File: config.mk
export PLATFORM = asap7
export DESIGN_NAME = mem_wb_stage
export DESIGN_NICKNAME = d
export VERILOG_FILES = /design/src/rtl/cpu_types_pkg.sv /design/src/rtl/dmem_access_fsm.sv /design/src/rtl/mem_wb_stage.sv
export SDC_FILE = /design/constraint.sdc
export NUM_CORES = 1
export LEC_CHECK = 0
export ABC_CLOCK_PERIOD_IN_PS = 240
export CAP_MARGIN = 10
export CORE_AREA = 1 1 15.8 16
export CORNER = BC
export CTS_BUF_LIST = BUFx16f_ASAP7_75t_R
export CTS_CLUSTER_DIAMETER = 15
export DETAILED_ROUTE_END_ITERATION = 8
export DIE_AREA = 0 0 16.8 17
export DONT_BUFFER_PORTS = 1
export GPL_TIMING_DRIVEN = 0
export RECOVER_POWER = 50
export SETUP_SLACK_MARGIN = 10.0
export SKIP_LAST_GASP = 1
export SLEW_MARGIN = 20
export SYNTH_ARGS = -nofsm -noshare
export SYNTH_HDL_FRONTEND = slang
export SYNTH_SLANG_ARGS = --single-unit
export TNS_END_PERCENT = 50
File: constraint.sdc
# times in ps, capacitances in fF
create_clock -name CLK -period 240 [get_ports CLK]
set_input_delay 0 -clock CLK [delete_from_list [all_inputs] [get_ports CLK]]
set_output_delay 0 -clock CLK [all_outputs]
set_load 0.5 [all_outputs]
File: src/rtl/cpu_types_pkg.sv
// Shared types for the 5-stage core: datapath words, register indices,
// writeback source select and the data-memory access state.
package cpu_types_pkg;

  typedef logic [31:0] word_t;
  typedef logic [4:0]  regbit_t;

  typedef enum logic [1:0] {
    SEL_ALU = 2'd0,
    SEL_MEM = 2'd1,
    SEL_NPC = 2'd2,
    SEL_LUI = 2'd3
  } regsel_t;

  typedef enum logic [1:0] {
    IDLE   = 2'd0,
    ACCESS = 2'd1,
    DONE   = 2'd2
  } memstate_t;

  // LUI arrives already shifted from the ALU, so it shares the ALU path.
  function automatic word_t wb_select(input regsel_t sel, input word_t alu,
                                      input word_t mem, input word_t npc);
    case (sel)
      SEL_MEM: return mem;
      SEL_NPC: return npc;
      default: return alu;
    endcase
  endfunction

endpackage

File: src/rtl/dmem_access_fsm.sv
// Data-cache request sequencer: issues the gated request, stalls until dhit
// and parks load data in hold_q when the front end is not ready to advance.
module dmem_access_fsm
  import cpu_types_pkg::*;
(
  input  logic      CLK,
  input  logic      nRST,
  input  logic      i_ihit,
  input  logic      i_dhit,
  input  logic      i_valid,
  input  logic      i_mem_ren,
  input  logic      i_mem_wen,
  input  logic      i_halt,
  input  word_t     i_dmemload,
  output logic      o_dmem_ren,
  output logic      o_dmem_wen,
  output logic      o_mem_stall,
  output memstate_t o_state,
  output word_t     o_hold
);

  memstate_t r_state;
  memstate_t w_next;
  word_t     r_hold;
  logic      w_capture;
  logic      w_req;
  logic      w_issue;

  assign w_req = (i_mem_ren | i_mem_wen) & i_valid & ~i_halt;

  always_comb begin
    // NOTE: every signal gets a default before the case so no latch is inferred.
    w_next    = r_state;
    w_capture = 1'b0;
    case (r_state)
      IDLE: begin
        if (w_req && !i_dhit) begin
          w_next = ACCESS;
        end else if (w_req && i_dhit && !i_ihit) begin
          w_next    = DONE;
          w_capture = 1'b1;
        end
      end
      ACCESS: begin
        if (i_dhit) begin
          if (i_ihit) begin
            w_next = IDLE;
          end else begin
            w_next    = DONE;
            w_capture = 1'b1;
          end
        end
      end
      DONE: begin
        if (i_ihit) w_next = IDLE;
      end
      default: w_next = IDLE;
    endcase
    if (i_halt) begin
      w_next    = IDLE;
      w_capture = 1'b0;
    end
  end

  always_ff @(posedge CLK or negedge nRST) begin
    // NOTE: state is non-blocking so every register samples pre-edge values.
    if (!nRST) begin
      r_state <= IDLE;
      r_hold  <= '0;
    end else begin
      r_state <= w_next;
      if (w_capture) r_hold <= i_dmemload;
    end
  end

  // Requests are masked in DONE so a completed access is never reissued,
  // and masked by nRST so a reset mid-access drops the request at once.
  assign w_issue     = nRST & i_valid & ~i_halt & (r_state != DONE);
  assign o_dmem_ren  = w_issue & i_mem_ren;
  assign o_dmem_wen  = w_issue & i_mem_wen;
  assign o_mem_stall = nRST & w_req & ~i_dhit & (r_state != DONE);
  assign o_state     = r_state;
  assign o_hold      = r_hold;

endmodule

File: src/rtl/mem_wb_stage.sv
// MEM/WB stage: data-cache sequencing plus the writeback register, sticky
// halt and retired-instruction counter.
module mem_wb_stage
  import cpu_types_pkg::*;
#(
  parameter int CNT_W = 32
) (
  input  logic             CLK,
  input  logic             nRST,
  input  logic             ihit,
  input  logic             dhit,
  input  logic             flush,
  input  logic             valid_in,
  input  logic             memREN_in,
  input  logic             memWEN_in,
  input  logic             halt_in,
  input  word_t            nPC_in,
  input  logic             regWr_in,
  input  regsel_t          regSel_in,
  input  regbit_t          regDst_in,
  input  word_t            ALUOut_in,
  input  word_t            dmemload_in,
  output logic             dmemREN,
  output logic             dmemWEN,
  output logic             mem_stall,
  output logic             wb_en,
  output regbit_t          wb_dst,
  output word_t            wb_data,
  output logic             halt,
  output logic [CNT_W-1:0] retired
);

  memstate_t        w_state;
  word_t            w_hold;
  word_t            w_mem_data;
  word_t            w_wb_data;
  logic             w_advance;
  logic             r_wb_en;
  regbit_t          r_wb_dst;
  word_t            r_wb_data;
  logic             r_halt;
  logic [CNT_W-1:0] r_retired;

  dmem_access_fsm u_fsm (
    .CLK         (CLK),
    .nRST        (nRST),
    .i_ihit      (ihit),
    .i_dhit      (dhit),
    .i_valid     (valid_in),
    .i_mem_ren   (memREN_in),
    .i_mem_wen   (memWEN_in),
    .i_halt      (r_halt),
    .i_dmemload  (dmemload_in),
    .o_dmem_ren  (dmemREN),
    .o_dmem_wen  (dmemWEN),
    .o_mem_stall (mem_stall),
    .o_state     (w_state),
    .o_hold      (w_hold)
  );

  assign w_advance  = ihit & ~mem_stall & ~r_halt;
  assign w_mem_data = (w_state == DONE) ? w_hold : dmemload_in;
  assign w_wb_data  = wb_select(regSel_in, ALUOut_in, w_mem_data, nPC_in);

  always_ff @(posedge CLK or negedge nRST) begin
    if (!nRST) begin
      r_wb_en   <= 1'b0;
      r_wb_dst  <= '0;
      r_wb_data <= '0;
      r_halt    <= 1'b0;
      r_retired <= '0;
    end else if (r_halt) begin
      r_wb_en <= 1'b0;
    end else if (w_advance) begin
      if (flush) begin
        r_wb_en   <= 1'b0;
        r_wb_dst  <= '0;
        r_wb_data <= '0;
      end else begin
        // $0 is hardwired: never raise the write enable for it.
        r_wb_en   <= regWr_in & valid_in & (regDst_in != '0);
        r_wb_dst  <= regDst_in;
        r_wb_data <= w_wb_data;
        r_retired <= r_retired + CNT_W'(valid_in);
        r_halt    <= halt_in & valid_in;
      end
    end
  end

  assign wb_en   = r_wb_en;
  assign wb_dst  = r_wb_dst;
  assign wb_data = r_wb_data;
  assign halt    = r_halt;
  assign retired = r_retired;

endmodule

==> results.cfg, run 1 <==
[floorplanning]
io_pins = 187
die_w_um = 16.8
die_h_um = 17
rows = 55
core_area_um2 = 219
initial_core_util = 0.395
die_area_um2 = 286

[synthesis]
synth.cell_area_um2 = 86.4
yosys_register_bits = 105
ys_warn_count = 1
yosysSeqAreaShare = 0.461
synth_cells = 638
synth.distinct_cells = 26
avgSynthCellArea_um2 = 0.135

[power_and_ir_drop]
seqPwrFrac = 0.432
p_sw_frac = 0.305
p_leak_nw = 55.4
clock_power_share = 0.281
fin_total_pwr_mw = 2.25
combinationalPowerShare = 0.287
vdd_drop_max_v = 0.00750
p_per_area_nw_per_um2 = 19800
p_switching_mw = 0.687
internal_power_mw = 1.56

[place]
placedInstanceArea_um2 = 94.1
io_buffers = 0
dp_slack_ps = 4.32
gpl.final_weighted_congestion = 0.560
place_inst = 852
dpl.hpwl_um = 1620

[outcome]
failed_checks = max-slew violations
status = finished, violations left

[drt]
wirelength_um = 2370
antenna_left = 0
viasPerCell = 6.78
dr.first_iter.drc_count = 113
num_vias = 7328
route.detailed.drc = 0
first_pass_iters = 4
avgRoutedWirePerCell_um = 2.19

[timing]
fin_ws_ps = 12.0
hold_violations = 0
relSlewSlack = -0.389
fin_crit_sh = 0.950
worst_pin_slew_ps = 444
finalClockSkew_ps = 4.00
rsz0062_at_grt = true
hold_slack_ps = 0.931
finalSetupTns_ps = 0
max_freq_ghz = 4.39
slew_viol_final = 85
setup_viol = 0
period_needed_ps = 228

[layout]
diodes = 0
multi_input_area_um2 = 38.6
nNetsFinal = 1079
drive_above_1_share = 0.359
fillers = 1122
fin_util = 0.519
finalInstanceArea_um2 = 114
synthToLayoutAreaGrowth_pct = 31.5
final_cell_count_no_fill = 1081
regArea_um2 = 39.8

[clock_tree]
cts_buffer_depth = 2
clk_latency_ps = 40
cts_num_sinks = 105
path_clk_slew_ps = 12
cts_tree = done
ctsRootBufferMaster = BUFx16f
ctsHtreeMaxLevel = 3
cts_inserted_buffers = 9

[setup_path]
crit_type = reg2reg
critPathLaunchType = flip-flop
crit_path_end_kind = flip-flop
timing.critical_path.fanout_max = 8
arrival_ps = 251
cp.required_ps = 263

[grt]
overflow = 0
first_global_vias = 6898
grt_max_degree = 91
grt_pass1_wl_um = 3550
grt_util_all_layers = 0.0974

[worst_hold_path]
hold_class = in2reg

[run]
maxCapViolations = 0
worst max-delay path, cell delays in order, from the launching register on:
cell         delay [ps]
DFFASRHQNx1          46
OR3x1                30
OR4x2                42
OR4x2                43
OR5x1                39
XNOR2x1              11
power groups by stage:
stage / logic (mW) / registers (mW) / clock network, mW
finish: 0.647 / 0.972 / 0.633
global route: 0.684 / 0.981 / 0.656
CTS: 0.632 / 0.970 / 0.638
detailed placement: 0.518 / 0.982 / 0
global placement: 0.511 / 0.978 / 0
floorplan: 0.460 / 0.968 / 0
path summary, 6_finish.rpt:
check | slack (ps) | to | start | depth (start not counted)
min in group asynchronous | 21 | retired[1] | nRST | 5
worst min-delay path | 0.9 | u_fsm.o_hold[7] | dmemload_in[7] | 4
max in group asynchronous | 72 | wb_data[30] | nRST | 5
worst max-delay path | 12 | retired[21] | retired[5] | 5
worst min register to register | 43 | retired[31] | retired[31] | 2
worst max register to register | 12 | retired[21] | retired[5] | 5
cell type report:
class                   instances  share of cell area
plain buffers                  41              0.0272
clock buffers                   9              0.0254
clock inverters                 7             0.00668
inverters                     111              0.0431
multi-input cells             380               0.340
flip-flops and latches        105               0.350
well taps                     110              0.0282
tie cells                     105              0.0404
repair buffers                213               0.138
registers in the layout (all words and copies together) (netlist names):
name,count
halt,1
u_fsm.o_hold,32
wb_en,1
wb_dst,5
u_fsm.o_state,2
wb_data,32
retired,32
Yosys cell counts:
library cell / n / area (um2)
AO22x1: 32 / 4.20
OR4x2: 2 / 0.233
OR5x1: 15 / 1.75
AO21x1: 136 / 11.9
BUFx2: 38 / 2.77
AND4x1: 2 / 0.204
NOR2x1: 39 / 3.41
OA211x2: 1 / 0.117
AOI21x1: 2 / 0.233
TIEHIx1: 1 / 0.0437
AND2x2: 7 / 0.612
XNOR2x2: 21 / 3.37
OR2x2: 3 / 0.262
AO211x2: 1 / 0.233
OR4x1: 15 / 1.53
NAND2x1: 1 / 0.0875
OA21x2: 41 / 4.18
DFFASRHQNx1: 105 / 39.8
OAI21x1: 2 / 0.233
XNOR2x1: 9 / 1.57
AND5x1: 1 / 0.117
INVx1: 110 / 4.81
INVx3: 1 / 0.0729
BUFx3: 3 / 0.262
AND3x1: 36 / 3.15
OR3x1: 14 / 1.22
placed cells by master (no fill, tap or decap), drive strengths merged, types with 30 or more instances in the layout:
cell type / netlist / routed
BUF: 41 / 263
AO22: 32 / 32
AND3: 36 / 36
DFFASRHQN: 105 / 105
OA21: 41 / 41
INV: 111 / 117
AO21: 136 / 136
NOR2: 39 / 39
XNOR2: 30 / 30
TIEHI: 1 / 105
timing repair:
item	in CTS	in global routing
hold buffers	175	33
gates cloned	0	0
setup buffers	1	4
setup endpoints to repair	13	41
pin swaps	0	4
hold endpoints to repair	182	21
per-layer routing:
metal,part of all wire,routed length (um),track usage
M7,0,0,0
M6,0,0,0
M5,0.058,137,0.0384
M4,0.11,266,0.0272
M3,0.45,1070,0.187
M2,0.38,894,0.227
cells by family (layout without fill, tap and decap cells):
logic type / count (synthesis) / in the layout / share of synthesized area
other cells: 1 / 105 / 0.000506
flops: 105 / 105 / 0.461
buf+inv: 152 / 381 / 0.0916
xor+xnor: 30 / 30 / 0.0572
simple gates: 135 / 135 / 0.146
compound gates: 215 / 215 / 0.244
Note: power is estimated with default switching activity, not from simulation.
==> run 2: changes to the inputs <==
Settings changed: REMOVE_ABC_BUFFERS set to 1.
==> run 2 against run 1 <==
Net effect: critical path type unchanged; clock skew rose by 0.21 ps; largest cell class unchanged; critical path depth fell by 1; critical endpoint is now retired[16]; via count decreased by 0.41%; sequential share of layout area is 0.28 points higher; sequential power down 0.4%; count of clock-buffer cells in the layout unchanged; core utilization is 0.41 points lower; non-clock buffer count down 27; power increased by 0.31%; hold slack got worse by 1.7 ps; the run ends with negative hold slack unresolved; final cell count down 2.3%; clock power increased by 3%.
==> results.cfg, run 2 (synthesis gave the netlist of run 1 again) <==
[setup_path]
r2r_setup_slack_ps = 8
arrival_ps = 256
cp.required_ps = 264
critPathLaunchType = flip-flop
timing.critical_path.fanout_max = 10
rr_worst_depth = 4
crit_type = reg2reg
reg2reg_to = retired[16]
crit_path_end_kind = flip-flop
r2r-start = retired[0]

[layout]
synthToLayoutAreaGrowth_pct = 30.4
final_common_cell = BUFx2
drive_above_1_share = 0.347
nNetsFinal = 1054
fillers = 1085
final_cell_mix = BUFx2, AO21x1, INVx1
diodes = 0
final_cell_count_no_fill = 1056

[floorplanning]
initial_core_util = 0.395
die_h_um = 17
die_w_um = 16.8
core_area_um2 = 219
die_area_um2 = 286
rows = 55
io_pins = 187

[place]
gpl.final_weighted_congestion = 0.547
io_buffers = 0
dpl.hpwl_um = 1410
place_inst = 814
dp_slack_ps = -105

[clock_tree]
cts_num_sinks = 105
ctsHtreeMaxLevel = 3
ctsRootBufferMaster = BUFx16f
cts_buffer_depth = 2
cts_inserted_buffers = 9
clk_latency_ps = 41
path_clk_slew_ps = 12
cts_tree = done

[timing]
slew_viol_final = 0
fin_ws_ps = 7.68
max_freq_ghz = 4.30
hold_violations = 3
finalSetupTns_ps = 0
setup_viol = 0
hold_slack_ps = -0.732
relSlewSlack = 0.112
finalClockSkew_ps = 4.21
rsz0062_at_grt = true
period_needed_ps = 232
fin_crit_sh = 0.968
worst_pin_slew_ps = 284

[power_and_ir_drop]
p_per_area_nw_per_um2 = 20000
vdd_drop_max_v = 0.00623
p_leak_nw = 54.6
fin_total_pwr_mw = 2.26

[drt]
antenna_left = 0
num_vias = 7298
dr.first_iter.drc_count = 147
wirelength_um = 2360
avgRoutedWirePerCell_um = 2.24
first_pass_iters = 4
route.detailed.drc = 0
viasPerCell = 6.91

[worst_hold_path]
whs_endpoint = u_fsm.o_hold[26]
hp-start = dmemload_in[26]
hold_path_depth = 4
hold_class = in2reg

[grt]
first_global_vias = 6890
grt_max_degree = 85
grt_pass1_wl_um = 3490
grt_util_all_layers = 0.0958
overflow = 0

[run]
maxCapViolations = 0

[outcome]
failed_checks = negative hold slack
status = finished, violations left
run 2: changes by cell type in the layout (fill, tap and decap cells not counted), sizes merged:
cell,change
BUF,-27
AO21,+1
NAND2,+1
run 2: final cells by class:
cell class                      count  area (um2)  area share
Tie cell                          105        4.59      0.0408
Tap cell                          110        3.21      0.0285
Clock buffer                        9        2.89      0.0256
Clock inverter                      7       0.860     0.00764
Sequential cell                   105        39.8       0.353
Multi-Input combinational cell    382        39.0       0.346
Inverter                          111        4.90      0.0435
Timing Repair Buffer              227        17.4       0.155
run 2: timing repair:
action	4_1_cts	5_1_grt
cloned	1	1
hold endpoints to repair	182	34
hold buffers	169	47
pin swaps	1	11
endpoints found under the setup margin	106	66
setup buffers	3	5
run 2: per-layer routing:
metal / up-vias / part of all wire / global-route usage / wire (um)
M7: - / 0 / 0 / 0
M6: 0 / 0 / 0 / 0
M5: 0 / 0.048 / 0.0296 / 114
M4: 134 / 0.10 / 0.0318 / 247
M3: 558 / 0.50 / 0.200 / 1170
M2: 3967 / 0.35 / 0.207 / 827
M1: 2639 / - / - / -
run 2: worst max path at each step:
| stage | from | end | cells past startpoint |
|---|---|---|---|
| detailed placement | u_fsm.o_state[1] | wb_data[20] | 5 |
| CTS | halt | retired[1] | 6 |
| global placement | u_fsm.o_state[0] | u_fsm.o_hold[24] | 5 |
| finish | retired[0] | retired[16] | 4 |
| floorplan | u_fsm.o_state[0] | u_fsm.o_hold[0] | 5 |
| global route | halt | wb_data[3] | 4 |
run 2: per-stage QoR:
stage / cell area (um2) / utilization
after floorplan: 87.9 / -
after global placement: 91.1 / 0.416
after detailed placement: 92.0 / 0.420
after CTS: 109 / 0.497
after global routing: 113 / 0.515
final: 113 / 0.515
run 2: power by group:
part | internal, mW | switching [mW] | total [mW] | leakage (nW)
Sequential | 0.852 | 0.116 | 0.968 | 11.7
Combinational | 0.351 | 0.291 | 0.642 | 39.5
Clock | 0.361 | 0.288 | 0.649 | 3.43
run 2: worst max-delay path: stages (launching register included):
cell and delay, ps:
DFFASRHQNx1 51, OR5x2 51, OR5x2 53, OR5x1 37, XNOR2x2 22
==> run 3: changes to the inputs <==
Settings changed: CORE_AREA 1 1 15.8 16 to 1.2 1.2 16 16.2, DIE_AREA 0 0 16.8 17 to 0 0 17.2 17.4, SKIP_LAST_GASP 1 to not set.
==> run 3 against run 2 <==
Net effect: the run ends with max-capacitance violations, max-slew violations unresolved; die area rose by 4.8%; clock skew rose by 1.2 ps; register-to-register slack improved by 7 ps; via count rose by 0.88%; wire length fell by 0.59%; final cell count rose by 1.2%; largest power group unchanged; cell area rose by 0.91%; combinational power rose by 12%; non-clock buffer count rose by 13.
==> results.cfg, run 3 (synthesis gave the netlist of run 1 again) <==
[outcome]
status = finished, violations left
failed_checks = max-capacitance violations, max-slew violations

[power_and_ir_drop]
p_sw_frac = 0.303
clock_power_share = 0.274
fin_total_pwr_mw = 2.32
combinationalPowerShare = 0.309
seqPwrFrac = 0.418
p_per_area_nw_per_um2 = 20400
vdd_drop_max_v = 0.00635
internal_power_mw = 1.62
p_switching_mw = 0.703
p_leak_nw = 55.8

[clock_tree]
ctsHtreeMaxLevel = 3
cts_num_sinks = 105
cts_inserted_buffers = 9
ctsRootBufferMaster = BUFx16f
cts_buffer_depth = 2
cts_tree = done
clk_latency_ps = 42
path_clk_slew_ps = 11

[timing]
setup_viol = 0
finalSetupTns_ps = 0
hold_violations = 0
rsz0062_at_grt = false
max_freq_ghz = 4.44
finalClockSkew_ps = 5.38
relSlewSlack = -0.0949
period_needed_ps = 225
fin_ws_ps = 14.7
hold_slack_ps = 0.729
slew_viol_final = 99
fin_crit_sh = 0.939
worst_pin_slew_ps = 350

[place]
gpl.final_weighted_congestion = 0.527
placedInstanceArea_um2 = 91.9
io_buffers = 0
dp_slack_ps = -104
dpl.hpwl_um = 1430

[run]
maxCapViolations = 1

[drt]
route.detailed.drc = 0
num_vias = 7362
first_pass_iters = 4
avgRoutedWirePerCell_um = 2.20
wirelength_um = 2350
dr.first_iter.drc_count = 137
viasPerCell = 6.89
antenna_left = 0

[floorplanning]
rows = 55
die_w_um = 17.2
io_pins = 187
initial_core_util = 0.395
die_area_um2 = 299
core_area_um2 = 219
die_h_um = 17.4

[setup_path]
cp.required_ps = 263
crit_path_end_kind = flip-flop
timing.critical_path.fanout_max = 8
arrival_ps = 248
critPathLaunchType = flip-flop
crit_type = reg2reg

[grt]
overflow = 0
grt_pass1_wl_um = 3490
first_global_vias = 6801
grt_max_degree = 99
grt_util_all_layers = 0.0905

[layout]
final_cell_mix = BUFx2, AO21x1, INVx1
finalInstanceArea_um2 = 114
nNetsFinal = 1067
drive_above_1_share = 0.356
diodes = 0
synthToLayoutAreaGrowth_pct = 31.6
final_common_cell = BUFx2

[worst_hold_path]
hold_class = in2reg
run 3: changes by cell type in the layout (fill, tap and decap cells not counted), moves of 2 or more:
cell / previous run / this run
BUFx3: 6 / 13
BUFx6f: 2 / 4
INVx4: 0 / 4
BUFx2: 216 / 220
INVx5: 4 / 0
run 3: path summary, 6_finish.rpt:
path	from	endpoint	slack (ps)	depth (start not counted)
min in group asynchronous	nRST	wb_data[30]	15	5
min reg2reg	retired[31]	retired[31]	43	2
min	dmemload_in[31]	u_fsm.o_hold[31]	0.7	4
max reg2reg	retired[5]	retired[23]	15	5
max in group asynchronous	nRST	wb_data[26]	91	5
max	retired[5]	retired[23]	15	5
run 3: what timing repair did:
action / CTS / global route
gates cloned: 1 / 1
hold buffers: 169 / 52
pin swaps: 1 / 5
endpoints found under the setup margin: 106 / 60
setup buffers: 4 / 12
hold endpoints to repair: 182 / 29
run 3: power by group through the flow:
stage | clock network, mW | registers, mW | logic (mW)
4_1_cts | 0.639 | 0.970 | 0.669
3_5_place_dp | 0 | 0.984 | 0.508
5_1_grt | 0.658 | 0.982 | 0.759
2_1_floorplan | 0 | 0.968 | 0.453
3_3_place_gp | 0 | 0.980 | 0.503
6_report | 0.635 | 0.970 | 0.716
run 3: metal layers:
| layer | part of all wire | routed length, um | GRT usage | up-vias |
|---|---|---|---|---|
| M1 | - | - | - | 2667 |
| M2 | 0.35 | 823 | 0.191 | 4036 |
| M3 | 0.48 | 1130 | 0.183 | 543 |
| M4 | 0.11 | 266 | 0.0354 | 116 |
| M5 | 0.054 | 127 | 0.0343 | 0 |
| M6 | 0 | 0 | 0 | 0 |
| M7 | 0 | 0 | 0 | - |
run 3: critical path, cell delays in order, from the launching register on:
cell and delay [ps]:
DFFASRHQNx1 45, OR3x1 29, OR4x2 40, OR4x2 43, OR5x1 39, XNOR2x1 11
run 3: final cells by class:
cell class,count,area [um2]
Fill cell,1140,105
Sequential cell,105,39.8
Multi-Input combinational cell,382,39.0
Timing Repair Buffer,240,18.5
Inverter,111,4.91
Tie cell,105,4.59
Tap cell,110,3.21
Clock buffer,9,2.89
Clock inverter,7,0.773
run 3: through the flow:
stage	std cells	util
floorplan	701	-
CTS	1004	0.497
finish	1069	0.519
global route	1069	0.519
detailed placement	814	0.420
global placement	811	0.416
